**src/rtl/load_store_unit_if.sv**
```systemverilog
// load_store_unit_if: request/response and memory-bus signals of the load/store unit.
// Handshake: a request transfers on a rising clk edge where req_valid & req_ready;
// the requester holds req_* stable while req_valid is high and not yet accepted.
// 'slave' is the unit's view; 'master' is the datapath + memory side.
interface load_store_unit_if;
  logic        req_valid;
  logic        req_ready;
  logic        req_write;
  logic [1:0]  req_size;
  logic        req_unsigned;
  logic [31:0] req_addr;
  logic [31:0] req_wdata;
  logic        done;
  logic        err;
  logic [31:0] rdata;
  logic        mem_read;
  logic        mem_write;
  logic [31:0] mem_address;
  logic [31:0] mem_write_data;
  logic [31:0] mem_read_data;

  modport slave (
    input  req_valid, req_write, req_size, req_unsigned, req_addr, req_wdata,
    input  mem_read_data,
    output req_ready, done, err, rdata,
    output mem_read, mem_write, mem_address, mem_write_data
  );

  modport master (
    output req_valid, req_write, req_size, req_unsigned, req_addr, req_wdata,
    output mem_read_data,
    input  req_ready, done, err, rdata,
    input  mem_read, mem_write, mem_address, mem_write_data
  );
endinterface

```
**src/rtl/load_store_unit.sv**
```systemverilog
// load_store_unit: initiator between datapath and a word-organised single-port memory.
// Byte/halfword/word loads with sign/zero extension; sub-word stores via read-modify-write.
// Optional macro LSU_MISALIGN_TRAP_EN: misaligned halfword/word accesses raise err
// instead of being aligned down to the access size.
// o_dbg_state exposes the FSM state (0 IDLE, 1 READ, 2 WRITE, 3 DONE).
module load_store_unit #(
  parameter int MEM_WORDS = 64
) (
  input  logic                  clk,
  input  logic                  reset,
  load_store_unit_if.slave      bus,
  output logic [1:0]            o_dbg_state
);

  localparam logic [1:0] S_IDLE  = 2'd0;
  localparam logic [1:0] S_READ  = 2'd1;
  localparam logic [1:0] S_WRITE = 2'd2;
  localparam logic [1:0] S_DONE  = 2'd3;

  localparam logic [32:0] ADDR_LIMIT = 33'(MEM_WORDS * 4);

  logic [1:0]  r_state;
  logic [31:0] r_addr;
  logic [1:0]  r_size;
  logic        r_write;
  logic        r_unsigned;
  logic [31:0] r_wdata;
  logic [31:0] r_wword;
  logic [31:0] r_rdata;
  logic        r_err;

  logic        w_is_byte;
  logic        w_is_half;
  logic        w_oor;
  logic        w_bad;
  logic [31:0] w_addr_al;
  logic        w_r_byte;
  logic        w_r_half;
  logic [7:0]  w_lane_b;
  logic [15:0] w_lane_h;
  logic [31:0] w_load_val;
  logic [31:0] w_merged;
`ifdef LSU_MISALIGN_TRAP_EN
  logic        w_misalign;
`endif

  // Classify the incoming request: size decode, range/alignment check, aligned address.
  always_comb begin
    w_is_byte = (bus.req_size == 2'b00);
    w_is_half = (bus.req_size == 2'b01);
    w_oor     = ({1'b0, bus.req_addr} >= ADDR_LIMIT);
`ifdef LSU_MISALIGN_TRAP_EN
    w_misalign = (w_is_half & bus.req_addr[0]) |
                 (!w_is_byte && !w_is_half && (bus.req_addr[1:0] != 2'b00));
    w_bad      = w_oor | w_misalign;
`else
    w_bad      = w_oor;
`endif
    // Aligning down is a no-op for any access that passes the trap check.
    if (w_is_half)      w_addr_al = {bus.req_addr[31:1], 1'b0};
    else if (w_is_byte) w_addr_al = bus.req_addr;
    else                w_addr_al = {bus.req_addr[31:2], 2'b00};
  end

  // Lane extraction, extension and merge on the word returned during READ.
  always_comb begin
    w_r_byte = (r_size == 2'b00);
    w_r_half = (r_size == 2'b01);
    w_lane_b = bus.mem_read_data[{r_addr[1:0], 3'b000} +: 8];
    w_lane_h = bus.mem_read_data[{r_addr[1], 4'b0000} +: 16];
    if (w_r_byte)
      w_load_val = r_unsigned ? {24'd0, w_lane_b} : {{24{w_lane_b[7]}}, w_lane_b};
    else if (w_r_half)
      w_load_val = r_unsigned ? {16'd0, w_lane_h} : {{16{w_lane_h[15]}}, w_lane_h};
    else
      w_load_val = bus.mem_read_data;
    w_merged = bus.mem_read_data;
    if (w_r_byte)      w_merged[{r_addr[1:0], 3'b000} +: 8] = r_wdata[7:0];
    else if (w_r_half) w_merged[{r_addr[1], 4'b0000} +: 16] = r_wdata[15:0];
    else               w_merged = r_wdata;
  end

  // FSM and latched request fields; reset abandons any access in flight.
  always_ff @(posedge clk or posedge reset) begin
    if (reset) begin
      r_state    <= S_IDLE;
      r_addr     <= 32'd0;
      r_size     <= 2'b00;
      r_write    <= 1'b0;
      r_unsigned <= 1'b0;
      r_wdata    <= 32'd0;
      r_wword    <= 32'd0;
      r_rdata    <= 32'd0;
      r_err      <= 1'b0;
    end else begin
      case (r_state)
        S_IDLE: begin
          if (bus.req_valid) begin
            r_addr     <= w_addr_al;
            r_size     <= bus.req_size;
            r_write    <= bus.req_write;
            r_unsigned <= bus.req_unsigned;
            r_wdata    <= bus.req_wdata;
            r_rdata    <= 32'd0;
            if (w_bad) begin
              r_err   <= 1'b1;
              r_state <= S_DONE;
            end else begin
              r_err <= 1'b0;
              if (!bus.req_write || w_is_byte || w_is_half) begin
                r_state <= S_READ;
              end else begin
                r_wword <= bus.req_wdata;
                r_state <= S_WRITE;
              end
            end
          end
        end
        S_READ: begin
          if (r_write) begin
            r_wword <= w_merged;
            r_state <= S_WRITE;
          end else begin
            r_rdata <= w_load_val;
            r_state <= S_DONE;
          end
        end
        S_WRITE: r_state <= S_DONE;
        default: r_state <= S_IDLE;
      endcase
    end
  end

  assign bus.req_ready      = (r_state == S_IDLE);
  assign bus.done           = (r_state == S_DONE);
  assign bus.err            = (r_state == S_DONE) & r_err;
  assign bus.rdata          = r_rdata;
  assign bus.mem_read       = (r_state == S_READ);
  assign bus.mem_write      = (r_state == S_WRITE);
  assign bus.mem_address    = {r_addr[31:2], 2'b00};
  assign bus.mem_write_data = r_wword;
  assign o_dbg_state        = r_state;

endmodule

```
**src/flat_wrapper.sv**
```systemverilog
// flat-port wrapper written by rule: the top's interface ports become plain ports
module load_store_unit_flat 
#(
  parameter int MEM_WORDS = 64
)
  (clk, reset, o_dbg_state, bus_req_valid, bus_req_write, bus_req_size, bus_req_unsigned, bus_req_addr, bus_req_wdata, bus_mem_read_data, bus_req_ready, bus_done, bus_err, bus_rdata, bus_mem_read, bus_mem_write, bus_mem_address, bus_mem_write_data);
  load_store_unit_if bus_i ();
  input  logic clk;
  input  logic reset;
  output logic [1:0] o_dbg_state;
  input wire logic [$bits(bus_i.req_valid)-1:0] bus_req_valid;
  input wire logic [$bits(bus_i.req_write)-1:0] bus_req_write;
  input wire logic [$bits(bus_i.req_size)-1:0] bus_req_size;
  input wire logic [$bits(bus_i.req_unsigned)-1:0] bus_req_unsigned;
  input wire logic [$bits(bus_i.req_addr)-1:0] bus_req_addr;
  input wire logic [$bits(bus_i.req_wdata)-1:0] bus_req_wdata;
  input wire logic [$bits(bus_i.mem_read_data)-1:0] bus_mem_read_data;
  output wire logic [$bits(bus_i.req_ready)-1:0] bus_req_ready;
  output wire logic [$bits(bus_i.done)-1:0] bus_done;
  output wire logic [$bits(bus_i.err)-1:0] bus_err;
  output wire logic [$bits(bus_i.rdata)-1:0] bus_rdata;
  output wire logic [$bits(bus_i.mem_read)-1:0] bus_mem_read;
  output wire logic [$bits(bus_i.mem_write)-1:0] bus_mem_write;
  output wire logic [$bits(bus_i.mem_address)-1:0] bus_mem_address;
  output wire logic [$bits(bus_i.mem_write_data)-1:0] bus_mem_write_data;
  assign bus_i.req_valid = bus_req_valid;
  assign bus_i.req_write = bus_req_write;
  assign bus_i.req_size = bus_req_size;
  assign bus_i.req_unsigned = bus_req_unsigned;
  assign bus_i.req_addr = bus_req_addr;
  assign bus_i.req_wdata = bus_req_wdata;
  assign bus_i.mem_read_data = bus_mem_read_data;
  assign bus_req_ready = bus_i.req_ready;
  assign bus_done = bus_i.done;
  assign bus_err = bus_i.err;
  assign bus_rdata = bus_i.rdata;
  assign bus_mem_read = bus_i.mem_read;
  assign bus_mem_write = bus_i.mem_write;
  assign bus_mem_address = bus_i.mem_address;
  assign bus_mem_write_data = bus_i.mem_write_data;
  load_store_unit #(.MEM_WORDS(MEM_WORDS)) u_core (.clk(clk), .reset(reset), .bus(bus_i), .o_dbg_state(o_dbg_state));
endmodule
```
**config.mk**
```make
export PLATFORM = ihp-sg13g2
export DESIGN_NAME = load_store_unit_flat
export DESIGN_NICKNAME = d
export VERILOG_FILES = /design/src/rtl/load_store_unit_if.sv /design/src/rtl/load_store_unit.sv /design/src/flat_wrapper.sv
export SDC_FILE = /design/constraint.sdc
export NUM_CORES = 1
export LEC_CHECK = 0
export BUFFER_PORTS_ARGS = -buffer_cell sg13g2_buf_4
export CORE_MARGIN = 20
export CORE_UTILIZATION = 54
export DETAILED_ROUTE_END_ITERATION = 12
export PLACE_DENSITY = 0.82
export SLEW_MARGIN = 15
export SYNTH_ARGS = -nofsm -noshare
export SYNTH_HDL_FRONTEND = slang
export SYNTH_SLANG_ARGS = --single-unit
```
**constraint.sdc**
```tcl
create_clock -name clk -period 3.7 [get_ports clk]
set_input_delay 0.925 -clock clk [delete_from_list [all_inputs] [get_ports clk]]
set_output_delay 0.925 -clock clk [all_outputs]
set_load 0.02 [all_outputs]
```
==> summary.md, run 1 <==
| Metric | Value |
|---|---|
| Status | `complete, but fails checks` |
| Failing checks | `fanout limit` |
| Clock tree buffer depth | `3` |
| Logic gate share of total power | `33.2%` |
| Sw frac | `28.3%` |
| Setup_tns | `0 ns` |
| Setup repair bufs after CTS | `0` |
| CTS Hold Bufs | `0` |
| Post-route Metal2 wirelength | `16,000 um` |
| Pwr dens | `444 mW/mm^2` |
| Multi-input gate area | `0.00525 sq mm` |
| Layout cell share with drive strength beyond 1 | `29.6%` |
| Post-synthesis compound-gate area fraction | `13.5%` |
| Number of port buffers | `203` |
| Fmax achieved | `469 MHz` |
| Relative slew margins | `82.9%` |
| Largest family of logic cells by synthesized area | `multiplexers` |
| Fill count | `962` |
| Drt first pass iters | `5` |
| Setup-failing EPs final | `0` |
| Final period util | `57.6%` |
| Core Footprint | `0.0232 sq mm` |
| Flop pwr share | `42.8%` |
| Largest net degree at the start of global routing | `17` |
| Vias in the first global route | `6,362` |
| Layout Nets | `1,017` |
| Grt ovf | `0` |
| Dpl hpwl | `26,700 um` |
| Final hold vios | `0` |
| Syn Inst Count | `661` |
| Metal3 wire len | `15,100 um` |
| Worst-path fanout max | `8` |
| Hold Slack | `0.289 ns` |
| Overall routed net length | `33,100 um` |
| XOR/XNOR share of the synthesized area | `0%` |
| Internal power | `0.00543 W` |
| Commonest non-fill, non-tap cell in the layout | `buf_4` |
| WL/cell | `36.0 um` |
| Setup crit end kind | `flip-flop` |
| VDD IR max | `7.64 mV` |
| CP Class | `in2reg` |
| Startpoint class of the critical path | `input pin` |
| Synth-to-Final Area Change | `33.3%` |
| Flops & latches, synth | `135` |
| CTS clk-pin slew, worst paths | `0.02 ns` |
| Yosys cell types | `28` |
| Sequential cell area | `0.00661 sq mm` |
| Residual DRC | `0` |
| Tap cells | `0` |
| Pleak | `553 nW` |
| Synthesized area per cell | `19.4 sq um` |
| Gp weighted congestion | `0.643` |
| Post-CTS sizing | `0` |
| Vias | `6,115` |
| Worst Tran Pin Value | `0.429 ns` |
| First-pass GRT wire length | `49,100 um` |
| Yosys Warn Count | `1` |
| Worst Hold Class | `reg2reg` |
| Die Height | `194 um` |
| Metal4 wire length | `1850 um` |
| Most frequent cells in the layout | `203 x buf_4, 135 x dfrbpq_1, 126 x mux2_1` |
| Routed Antenna Nets | `0` |
| Simple-Gate Fraction of Synth Area | `9.60%` |
| Net switching power figure | `0.00214 W` |
| Gr usage total | `11.8%` |
| Iter 0 DRT Violations | `386` |
| Max-cap viol count | `0` |
| Clock power frac | `24.0%` |
| Clock Latency Late Sink | `0.36 ns` |
| # IOs | `206` |
| CP Data Required Time | `3.94 ns` |
| Num CTS Buffers | `49` |
| Cell Area, Synth | `0.0128 sq mm` |
| Starting density of the core | `55.1%` |
| Minimum clock period | `2.13 ns` |
| Post-synthesis mux area share | `17.9%` |
| Worst endpoint data arrival time | `2.37 ns` |
| Antenna cells | `0` |
| Post-synthesis sequential area ratio | `51.7%` |
| Initial antenna violation count | `0` |
| Slew Viols, Final | `0` |
| Die area | `0.0376 sq mm` |
| H-tree Lvls | `5` |
| Row count | `40` |
| Die width | `194 um` |
| CTS tree | `built` |
| CTS root buf | `buf_8` |
| Clock sinks | `135` |
| Pins over their fanout limit | `1` |
| Final Skew | `0.00611 ns` |
| Vias per inst | `6.65` |
| RSZ-0062 raised after global routing | `false` |
-- cells by family after synthesis --
| kind of cell | Yosys count |
|---|---|
| DFF | 135 |
| AOI/OAI and AO/OA | 160 |
| muxes | 126 |
| other | 1 |
| and+or+nand+nor | 138 |
| buffers and inverters | 101 |
-- per-stage QoR --
| step | total power [W] | utilization (%) | setup WS [ns] | cell area (sq um) | std cells |
|---|---|---|---|---|---|
| 4_1_cts | 0.00759 | 73.5 | 1.56 | 17100 | 919 |
| 2_1_floorplan | 0.00477 | - | 0.261 | 12800 | 662 |
| 3_3_place_gp | 0.00567 | 66.8 | 1.23 | 15500 | 863 |
| 6_report | 0.00758 | 73.5 | 1.57 | 17100 | 919 |
| 3_5_place_dp | 0.00575 | 66.8 | 1.19 | 15500 | 863 |
| 5_1_grt | 0.00789 | 73.5 | 1.43 | 17100 | 919 |
-- routing by layer --
| layer | part of all wire, % | up-vias | track usage (%) |
|---|---|---|---|
| Metal4 | 5.6 | 7 | 0.816 |
| Metal5 | 0.14 | - | 0 |
| Metal3 | 46 | 266 | 18.9 |
| Metal1 | - | 2962 | - |
| Metal2 | 48 | 2880 | 28.5 |
-- sequential cells by signal, summed over array words and instances, names as in the netlist --
name,count
u_core.r_wdata,32
u_core.bus.rdata,32
u_core.r_unsigned,1
u_core.r_write,1
u_core.r_size,2
u_core.o_dbg_state,2
u_core.bus.mem_write_data,32
u_core.r_err,1
u_core.r_addr,32
-- worst paths after layout --
kind                                                    from                                   endpoint  slack [ns]  cells past startpoint
setup / recovery                            bus_req_addr[24]  u_core.bus.mem_write_data[22]$_DFFE_PP0P_        1.57                      8
hold / removal              u_core.bus.rdata[19]$_DFFE_PP0P_           u_core.bus.rdata[19]$_DFFE_PP0P_        0.29                      2
setup reg to reg           u_core.o_dbg_state[0]$_DFFE_PP0P_               u_core.r_addr[4]$_DFFE_PP0P_        1.96                      7
hold reg to reg             u_core.bus.rdata[19]$_DFFE_PP0P_           u_core.bus.rdata[19]$_DFFE_PP0P_        0.29                      2
max in group asynchronous                              reset             u_core.r_wdata[16]$_DFFE_PP0P_        1.98                      5
min in group asynchronous                              reset              u_core.r_wdata[8]$_DFFE_PP0P_        0.94                      2
-- synthesized netlist by cell type --
master | count | share of area [%]
nor4_2 | 7 | 1.2
nand2b_2 | 1 | 0.11
and2_1 | 19 | 1.3
nand2_1 | 61 | 3.5
nor4_1 | 3 | 0.26
tielo | 1 | 0.057
a22oi_1 | 25 | 2.1
mux2_1 | 126 | 18
nor2b_1 | 8 | 0.57
buf_16 | 1 | 0.35
inv_1 | 17 | 0.72
or2_1 | 2 | 0.14
nand4_1 | 2 | 0.17
nand2b_1 | 9 | 0.64
buf_1 | 49 | 2.8
a221oi_1 | 27 | 3.1
o21ai_1 | 63 | 4.5
nor3_1 | 1 | 0.071
a21oi_2 | 11 | 1.2
buf_8 | 7 | 1.3
buf_4 | 3 | 0.34
dfrbpq_1 | 135 | 52
nand3_1 | 16 | 1.1
nor2_1 | 9 | 0.51
inv_8 | 1 | 0.14
a21o_1 | 8 | 0.79
a21oi_1 | 26 | 1.8
buf_2 | 23 | 1.6
-- critical path, cell delays in order --
cell	delay, ns
buf_4	0.06
nor4_2	0.16
nand4_1	0.26
nor4_2	0.21
a21oi_2	0.15
buf_1	0.19
buf_1	0.22
mux2_1	0.19
-- layout make-up --
| class | count | area share, % |
|---|---|---|
| sequential | 135 | 38.8 |
| multi-input combinational | 424 | 30.8 |
| timing repair buffer | 284 | 20.7 |
| clock buffer | 49 | 8.82 |
| inverter | 18 | 0.649 |
| clock inverter | 7 | 0.223 |
| tie | 2 | 0.0851 |
-- power by group through the flow --
stage | registers [W] | clock network [W] | logic (W)
after CTS | 0.00325 | 0.00182 | 0.00252
after floorplan | 0.00329 | 0 | 0.00148
after global routing | 0.00330 | 0.00190 | 0.00269
after global placement | 0.00323 | 0 | 0.00243
final | 0.00325 | 0.00182 | 0.00252
after detailed placement | 0.00325 | 0 | 0.00250
No activity file was read; power rests on OpenSTA's default activity.
==> inputs of run 2 (changes only) <==
ABC_AREA = 1   (was default)
CORE_UTILIZATION = 55   (was 54)
PLACE_DENSITY = 0.83   (was 0.82)
clock period = 2.2 ns   (was 3.7 ns; I/O delays follow)
==> run 2 against run 1 <==
- the flow still finishes with violations (fanout limit)
- utilization up 2.7 points
- critical endpoint is now u_core.bus.mem_write_data[10]$_DFFE_PP0P_
- register-to-register slack worse by 1.4 ns
- wire length up 6.1%
- sequential power up 65%
- critical path depth up 2
- first-iteration DRC count up 24%
- synthesized cell count up 44%
- global-route usage up 0.24 points
- highest routed layer unchanged
- sequential share of layout area down 2.2 points
- design area up 6.0%
- hold slack better by 0.0024 ns
==> summary.md, run 2 <==
| Metric | Value |
|---|---|
| Setup repair bufs after CTS | `0 (unchanged)` |
| Setup-failing EPs final | `0 (unchanged)` |
| Commonest non-fill, non-tap cell in the layout | `nand2_1` |
| Worst endpoint data arrival time | `1.87 ns (-0.50 ns)` |
| Post-synthesis mux area share | `6.38% (-11 points)` |
| Worst Tran Pin Value | `0.407 ns (-0.0220 ns)` |
| Die area | `0.0390 sq mm (+3.7%)` |
| Routed Antenna Nets | `0 (unchanged)` |
| Iter 0 DRT Violations | `478 (+24%)` |
| Clock tree buffer depth | `3 (unchanged)` |
| Synth-to-Final Area Change | `32.5%` |
| Reg2reg path depth | `9 (+2)` |
| Final period util | `74.3%` |
| Setup WS pre-CTS | `0.314 ns (-0.878 ns)` |
| R2R Path Start | `u_core.o_dbg_state[1]$_DFFE_PP0P_` |
| H-tree Lvls | `5 (unchanged)` |
| Dpl hpwl | `27,800 um (+4.1%)` |
| # IOs | `206 (unchanged)` |
| Grt ovf | `0 (unchanged)` |
| Crit path launch | `bus_req_addr[9]` |
| Simple-Gate Fraction of Synth Area | `29.6% (+20 points)` |
| Vias in the first global route | `7,258 (+14%)` |
| Metal4 wire length | `1300 um (-30%)` |
| Worst Hold Class | `reg2reg` |
| Syn Inst Count | `949 (+44%)` |
| Largest family of logic cells by synthesized area | `simple AND/OR/NAND/NOR gates` |
| Vias per inst | `5.93 (-11%)` |
| Clock sinks | `135 (unchanged)` |
| Failing checks | `fanout limit` |
| Post-CTS sizing | `0 (unchanged)` |
| Minimum clock period | `1.63 ns` |
| Top FF cell, synth | `dfrbpq_1` |
| Tap cells | `0 (unchanged)` |
| Largest net degree at the start of global routing | `17 (unchanged)` |
| Relative slew margins | `83.8% (+0.88 points)` |
| Slew Viols, Final | `0 (unchanged)` |
| Vias | `7,272 (+19%)` |
| First-pass GRT wire length | `52,700 um (+7.3%)` |
| RSZ-0062 raised after global routing | `false` |
| Worst-path fanout max | `8 (unchanged)` |
| Setup crit end kind | `flip-flop` |
| Startpoint of the worst hold path | `u_core.r_wdata[20]$_DFFE_PP0P_` |
| Setup_tns | `0 ns (unchanged)` |
| Layout Nets | `1,324 (+30%)` |
| Post-synthesis sequential area ratio | `48.5% (-3.2 points)` |
| Metal3 wire len | `16,000 um (+5.4%)` |
| Pwr dens | `710 mW/mm^2 (+60%)` |
| CTS Hold Bufs | `0 (unchanged)` |
| Post-synthesis compound-gate area fraction | `7.06% (-6.5 points)` |
| Final hold vios | `0 (unchanged)` |
| Max-cap viol count | `0 (unchanged)` |
| DP Area | `0.0165 sq mm (+6.6%)` |
| Row count | `40 (unchanged)` |
| Core Footprint | `0.0237 sq mm (+2.2%)` |
| Layout Utilization | `76.2% (+2.7 points)` |
| Clock Latency Late Sink | `0.38 ns (+0.02 ns)` |
| Post-route setup slack | `0.566 ns (-1.00 ns)` |
| Antenna cells | `0 (unchanged)` |
| Startpoint class of the critical path | `input pin` |
| CTS tree | `built` |
| Yosys Warn Count | `1 (unchanged)` |
| Num CTS Buffers | `49 (unchanged)` |
| Pins over their fanout limit | `1 (unchanged)` |
| Status | `complete, but fails checks` |
| Finished layout cell area | `0.0181 sq mm (+6.0%)` |
| Flops & latches, synth | `135 (unchanged)` |
| VDD IR max | `32.6 mV (+330%)` |
| Non-filler cells, final | `1,226 (+33%)` |
| Area leader, netlist | `dfrbpq_1` |
| Yosys cell types | `25 (-11%)` |
| Initial antenna violation count | `0 (unchanged)` |
| DR top layer | `Metal5` |
| Residual DRC | `0 (unchanged)` |
| Placed cells | `1,170 (+36%)` |
| XOR/XNOR share of the synthesized area | `0% (unchanged)` |
| Pleak | `510 nW (-7.8%)` |
| Number of port buffers | `203 (unchanged)` |
| Fmax achieved | `612 MHz` |
| CTS root buf | `buf_8` |
| Die Height | `198 um (+1.8%)` |
| Layout cell share with drive strength beyond 1 | `22.8% (-6.8 points)` |
| Count leader, synth | `nand2_1` |
| Cell Area, Synth | `0.0136 sq mm (+6.6%)` |
| Gp weighted congestion | `0.596 (-7.4%)` |
| Synth area leaders | `dfrbpq_1 48%, nand2_1 17%, mux2_1 6.4%` |
| Die width | `198 um (+1.8%)` |
| Overall routed net length | `35,100 um (+6.1%)` |
| Gr usage total | `12.0% (+0.24 points)` |
| Cells on Worst Hold Path | `2 (unchanged)` |
| Final Skew | `0.0241 ns (+0.0180 ns)` |
| Post-route Metal2 wirelength | `17,800 um (+11%)` |
| Synth top area share | `48.5% (-3.2 points)` |
| Synthesized area per cell | `14.4 sq um (-26%)` |
| CP Class | `in2reg` |
| WL/cell | `28.6 um (-20%)` |
| Drt first pass iters | `5 (unchanged)` |
| CTS clk-pin slew, worst paths | `0.02 ns (about the same)` |
| Synth top cells by count | `312 x nand2_1, 135 x dfrbpq_1, 86 x nor2_1, 83 x nand3_1, 60 x a21oi_1` |
| Most frequent cells in the layout | `312 x nand2_1, 204 x buf_4, 135 x dfrbpq_1` |
| Starting density of the core | `57.5% (+2.4 points)` |
| CP Data Required Time | `2.44 ns (-1.50 ns)` |
-- run 2: cell count changes in the layout (fill, tap and decap cells not counted), sizes merged, moves of 10 or more --
cell,previous run,this run
a21oi,37,62
a221oi,27,0
a22oi,25,10
and2,19,0
buf,333,356
inv,25,62
mux2,126,48
nand2,61,319
nand3,16,83
nor2,9,89
nor4,10,0
o21ai,63,31
-- run 2: path summary, 6_finish.rpt --
path,slack (ns),endpoint
setup / recovery,0.57,u_core.bus.mem_write_data[10]$_DFFE_PP0P_
hold / removal,0.29,u_core.r_wdata[20]$_DFFE_PP0P_
setup reg to reg,0.58,u_core.bus.mem_write_data[10]$_DFFE_PP0P_
hold reg to reg,0.29,u_core.r_wdata[20]$_DFFE_PP0P_
max in group asynchronous,1.19,u_core.bus.mem_write_data[29]$_DFFE_PP0P_
min in group asynchronous,0.58,u_core.r_addr[22]$_DFFE_PP0P_
-- run 2: cells by family (layout without fill, tap and decap cells) --
group,Yosys count,after routing
mux,48,48
compound gates,103,103
buf+inv,142,418
flops,135,135
other cells,1,2
simple gates,520,520
-- run 2: worst max-delay path: stages --
cell	delay [ns]
buf_4	0.06
nor2_1	0.09
nand2_1	0.07
nor2_1	0.08
nand3_1	0.22
nand2_1	0.11
nand3_1	0.33
buf_1	0.22
nand2_1	0.07
nand2_1	0.07
-- run 2: metrics by stage --
step | hold WS (ns) | total power [W]
after floorplan | 0.269 | 0.00801
after global placement | 0.279 | 0.00959
after detailed placement | 0.283 | 0.00971
after CTS | 0.290 | 0.0129
after global routing | 0.276 | 0.0135
final | 0.291 | 0.0128
-- run 2: where the power goes --
group / switching (W) / total [W] / internal, W
sequential: 0.000468 / 0.00535 / 0.00488
clock: 0.000913 / 0.00308 / 0.00216
combinational: 0.00250 / 0.00442 / 0.00192
-- run 2: layout make-up --
cell class | count | area, sq um
Fill cell | 1017 | 5650
Clock inverter | 7 | 38.1
Timing Repair Buffer | 307 | 3720
Sequential cell | 135 | 6610
Multi-Input combinational cell | 671 | 5870
Tie cell | 2 | 14.5
Inverter | 55 | 327
Clock buffer | 49 | 1500
-- run 2: metal layers --
| layer | vias to the layer above | track usage [%] |
|---|---|---|
| Metal1 | 3676 | - |
| Metal2 | 3347 | 29.7 |
| Metal4 | 4 | 0.102 |
| Metal5 | - | 0 |
| Metal3 | 245 | 19.4 |
==> inputs of run 3 (changes only) <==
clock period = 1.6 ns   (was 2.2 ns; I/O delays follow)
==> run 3 against run 2 <==
- the flow still finishes with violations (fanout limit)
- combinational power increased by 39%
- sequential share of layout area decreased by 0.15 points
- critical path type is now reg2reg
- clock skew decreased by 0.017 ns
- non-clock buffer count increased by 2
- critical path depth decreased by 1
- sequential cell count unchanged
- count of clock-buffer cells in the layout unchanged
- design area increased by 0.45%
- clock power increased by 36%
==> summary.md, run 3 (synthesis gave the netlist of run 2 again) <==
| Metric | Value |
|---|---|
| Power, Total | `0.0177 W (+38%)` |
| Drt first pass iters | `4 (-1)` |
| Vias | `7,213 (-0.81%)` |
| Metal4 wire length | `1340 um (+3.6%)` |
| Setup crit end kind | `flip-flop` |
| Clock sinks | `135 (unchanged)` |
| Metal3 usage | `19.2% (-0.20 points)` |
| Initial antenna violation count | `0 (unchanged)` |
| Worst endpoint data arrival time | `1.75 ns (-0.12 ns)` |
| Status | `complete, but fails checks` |
| Residual DRC | `0 (unchanged)` |
| Grt ovf | `0 (unchanged)` |
| Pwr dens | `976 mW/mm^2 (+37%)` |
| Max-cap viol count | `0 (unchanged)` |
| GRT busiest layer | `Metal2` |
| Worst Hold Class | `in2reg` |
| Commonest non-fill, non-tap cell in the layout | `nand2_1` |
| VDD IR max | `15.7 mV (-52%)` |
| Fill count | `1,048 (+3.0%)` |
| Startpoint class of the critical path | `flip-flop` |
| Num CTS Buffers | `49 (unchanged)` |
| Setup WS pre-CTS | `0.0448 ns (-0.269 ns)` |
| Vias in the first global route | `7,215 (-0.59%)` |
| Gr usage total | `11.9% (-0.16 points)` |
| Final Skew | `0.00671 ns (-0.0174 ns)` |
| Multi-input gate area | `0.00588 sq mm (+0.12%)` |
| Synth-to-Final Area Change | `33.1%` |
| Largest net degree at the start of global routing | `17 (unchanged)` |
| Number of port buffers | `203 (unchanged)` |
| Die area | `0.0390 sq mm (unchanged)` |
| Vias per inst | `5.87 (-0.97%)` |
| Iter 0 DRT Violations | `414 (-13%)` |
| Core Footprint | `0.0237 sq mm (unchanged)` |
| Routed Antenna Nets | `0 (unchanged)` |
| CTS clk-pin slew, worst paths | `0.03 ns (about the same)` |
| Overall routed net length | `35,200 um (+0.44%)` |
| Fmax achieved | `669 MHz` |
| CP Class | `reg2reg` |
| Sequential cell area | `0.00662 sq mm (about the same)` |
| Antenna cells | `0 (unchanged)` |
| Dpl hpwl | `27,700 um (-0.57%)` |
| Clock tree buffer depth | `3 (unchanged)` |
| Pleak | `500 nW (-2.0%)` |
| Final period util | `93.5%` |
| Gp weighted congestion | `0.583 (-2.2%)` |
| Post-route Metal2 wirelength | `17,800 um (about the same)` |
| Slew Viols, Final | `0 (unchanged)` |
| H-tree Lvls | `5 (unchanged)` |
| Worst Tran Pin Value | `0.333 ns (-0.0742 ns)` |
| Grt Metal2 use | `29.2% (-0.56 points)` |
| Pins over their fanout limit | `1 (unchanged)` |
| Clock Latency Late Sink | `0.37 ns (about the same)` |
| Most frequent cells in the layout | `311 x nand2_1, 207 x buf_4, 134 x dfrbpq_1` |
| Relative slew margins | `86.7% (+3.0 points)` |
| Layout cell share with drive strength beyond 1 | `23.9% (+1.1 points)` |
| Die width | `198 um (unchanged)` |
| Final hold vios | `0 (unchanged)` |
| First-pass GRT wire length | `51,800 um (-1.6%)` |
| Setup_tns | `0 ns (unchanged)` |
| Die Height | `198 um (unchanged)` |
| Worst-path fanout max | `8 (unchanged)` |
| CP Data Required Time | `1.85 ns (-0.59 ns)` |
| Setup-failing EPs final | `0 (unchanged)` |
| RSZ-0062 raised after global routing | `false` |
| Fraction of Metal4 tracks used by global routing | `0.171% (+0.068 points)` |
| Minimum clock period | `1.50 ns` |
| WL/cell | `28.7 um (+0.28%)` |
| Post-route setup slack | `0.105 ns (-0.462 ns)` |
| CTS root buf | `buf_8` |
| Tap cells | `0 (unchanged)` |
| Row count | `40 (unchanged)` |
| Setup repair bufs after CTS | `0 (unchanged)` |
| Failing checks | `fanout limit` |
| Layout Nets | `1,326 (+0.15%)` |
| CTS tree | `built` |
| Starting density of the core | `57.5% (unchanged)` |
| Metal3 wire len | `16,000 um (+0.51%)` |
| # IOs | `206 (unchanged)` |
[run 3: changes by cell type in the layout (fill, tap and decap cells not counted), sizes merged]
cell and delta:
buf +2
[run 3: through the flow]
stage	cells	utilization [%]	hold slack, ns	instance area [sq um]
floorplan	950	-	0.269	13700
global placement	1172	70.0	0.280	16600
detailed placement	1172	70.0	0.283	16600
CTS	1228	76.5	0.184	18200
global route	1228	76.6	0.162	18200
finish	1228	76.6	0.196	18200
[run 3: final timing paths]
path                       slack [ns]                                   endpoint                                 startpoint  depth (start not counted)
min reg2reg                      0.29  u_core.bus.mem_write_data[19]$_DFFE_PP0P_  u_core.bus.mem_write_data[19]$_DFFE_PP0P_                          2
min in group asynchronous        0.38  u_core.bus.mem_write_data[14]$_DFFE_PP0P_                                      reset                          3
max in group asynchronous        0.84             u_core.r_wdata[25]$_DFFE_PP0P_                                      reset                          4
max                              0.10  u_core.bus.mem_write_data[14]$_DFFE_PP0P_               u_core.r_size[1]$_DFFE_PP0P_                          9
min                              0.20               u_core.r_addr[1]$_DFFE_PP0P_                            bus_req_addr[1]                          3
max reg2reg                      0.10  u_core.bus.mem_write_data[14]$_DFFE_PP0P_               u_core.r_size[1]$_DFFE_PP0P_                          9
[run 3: metal layers]
metal	up-vias	share of wire, %
Metal1	3681	-
Metal2	3261	51
Metal3	265	46
Metal4	6	3.8
Metal5	-	0.15
[run 3: power breakdown]
| group | total [W] | internal (W) | switching (W) |
|---|---|---|---|
| clock network | 0.00420 | 0.00297 | 0.00123 |
| registers | 0.00739 | 0.00672 | 0.000673 |
| logic | 0.00613 | 0.00270 | 0.00344 |
| total | 0.0177 | 0.0124 | 0.00534 |
[run 3: worst max-delay path, stage by stage, from the launching register on]
cell and delay, ns:
dfrbpq_1 0.26, nor2_1 0.31, nand2_2 0.18, inv_2 0.12, nand2_1 0.07, nand2_1 0.05, nor2_1 0.05, nor2_1 0.11
nand3_1 0.16, nand2_1 0.05
[run 3: area by class of cell]
type                            instances  share of cell area [%]
Clock inverter                          7                   0.210
Timing Repair Buffer                  309                    20.8
Sequential cell                       135                    36.4
Clock buffer                           49                    8.28
Multi-Input combinational cell        671                    32.4
Inverter                               55                    1.84
Tie cell                                2                  0.0799
[run 3: timing repair]
item / CTS / global route
endpoints found under the setup margin: 1 / 2
endpoints found under the hold margin: 0 / 0
hold buffers: 0 / 0
resized for setup: 2 / 3
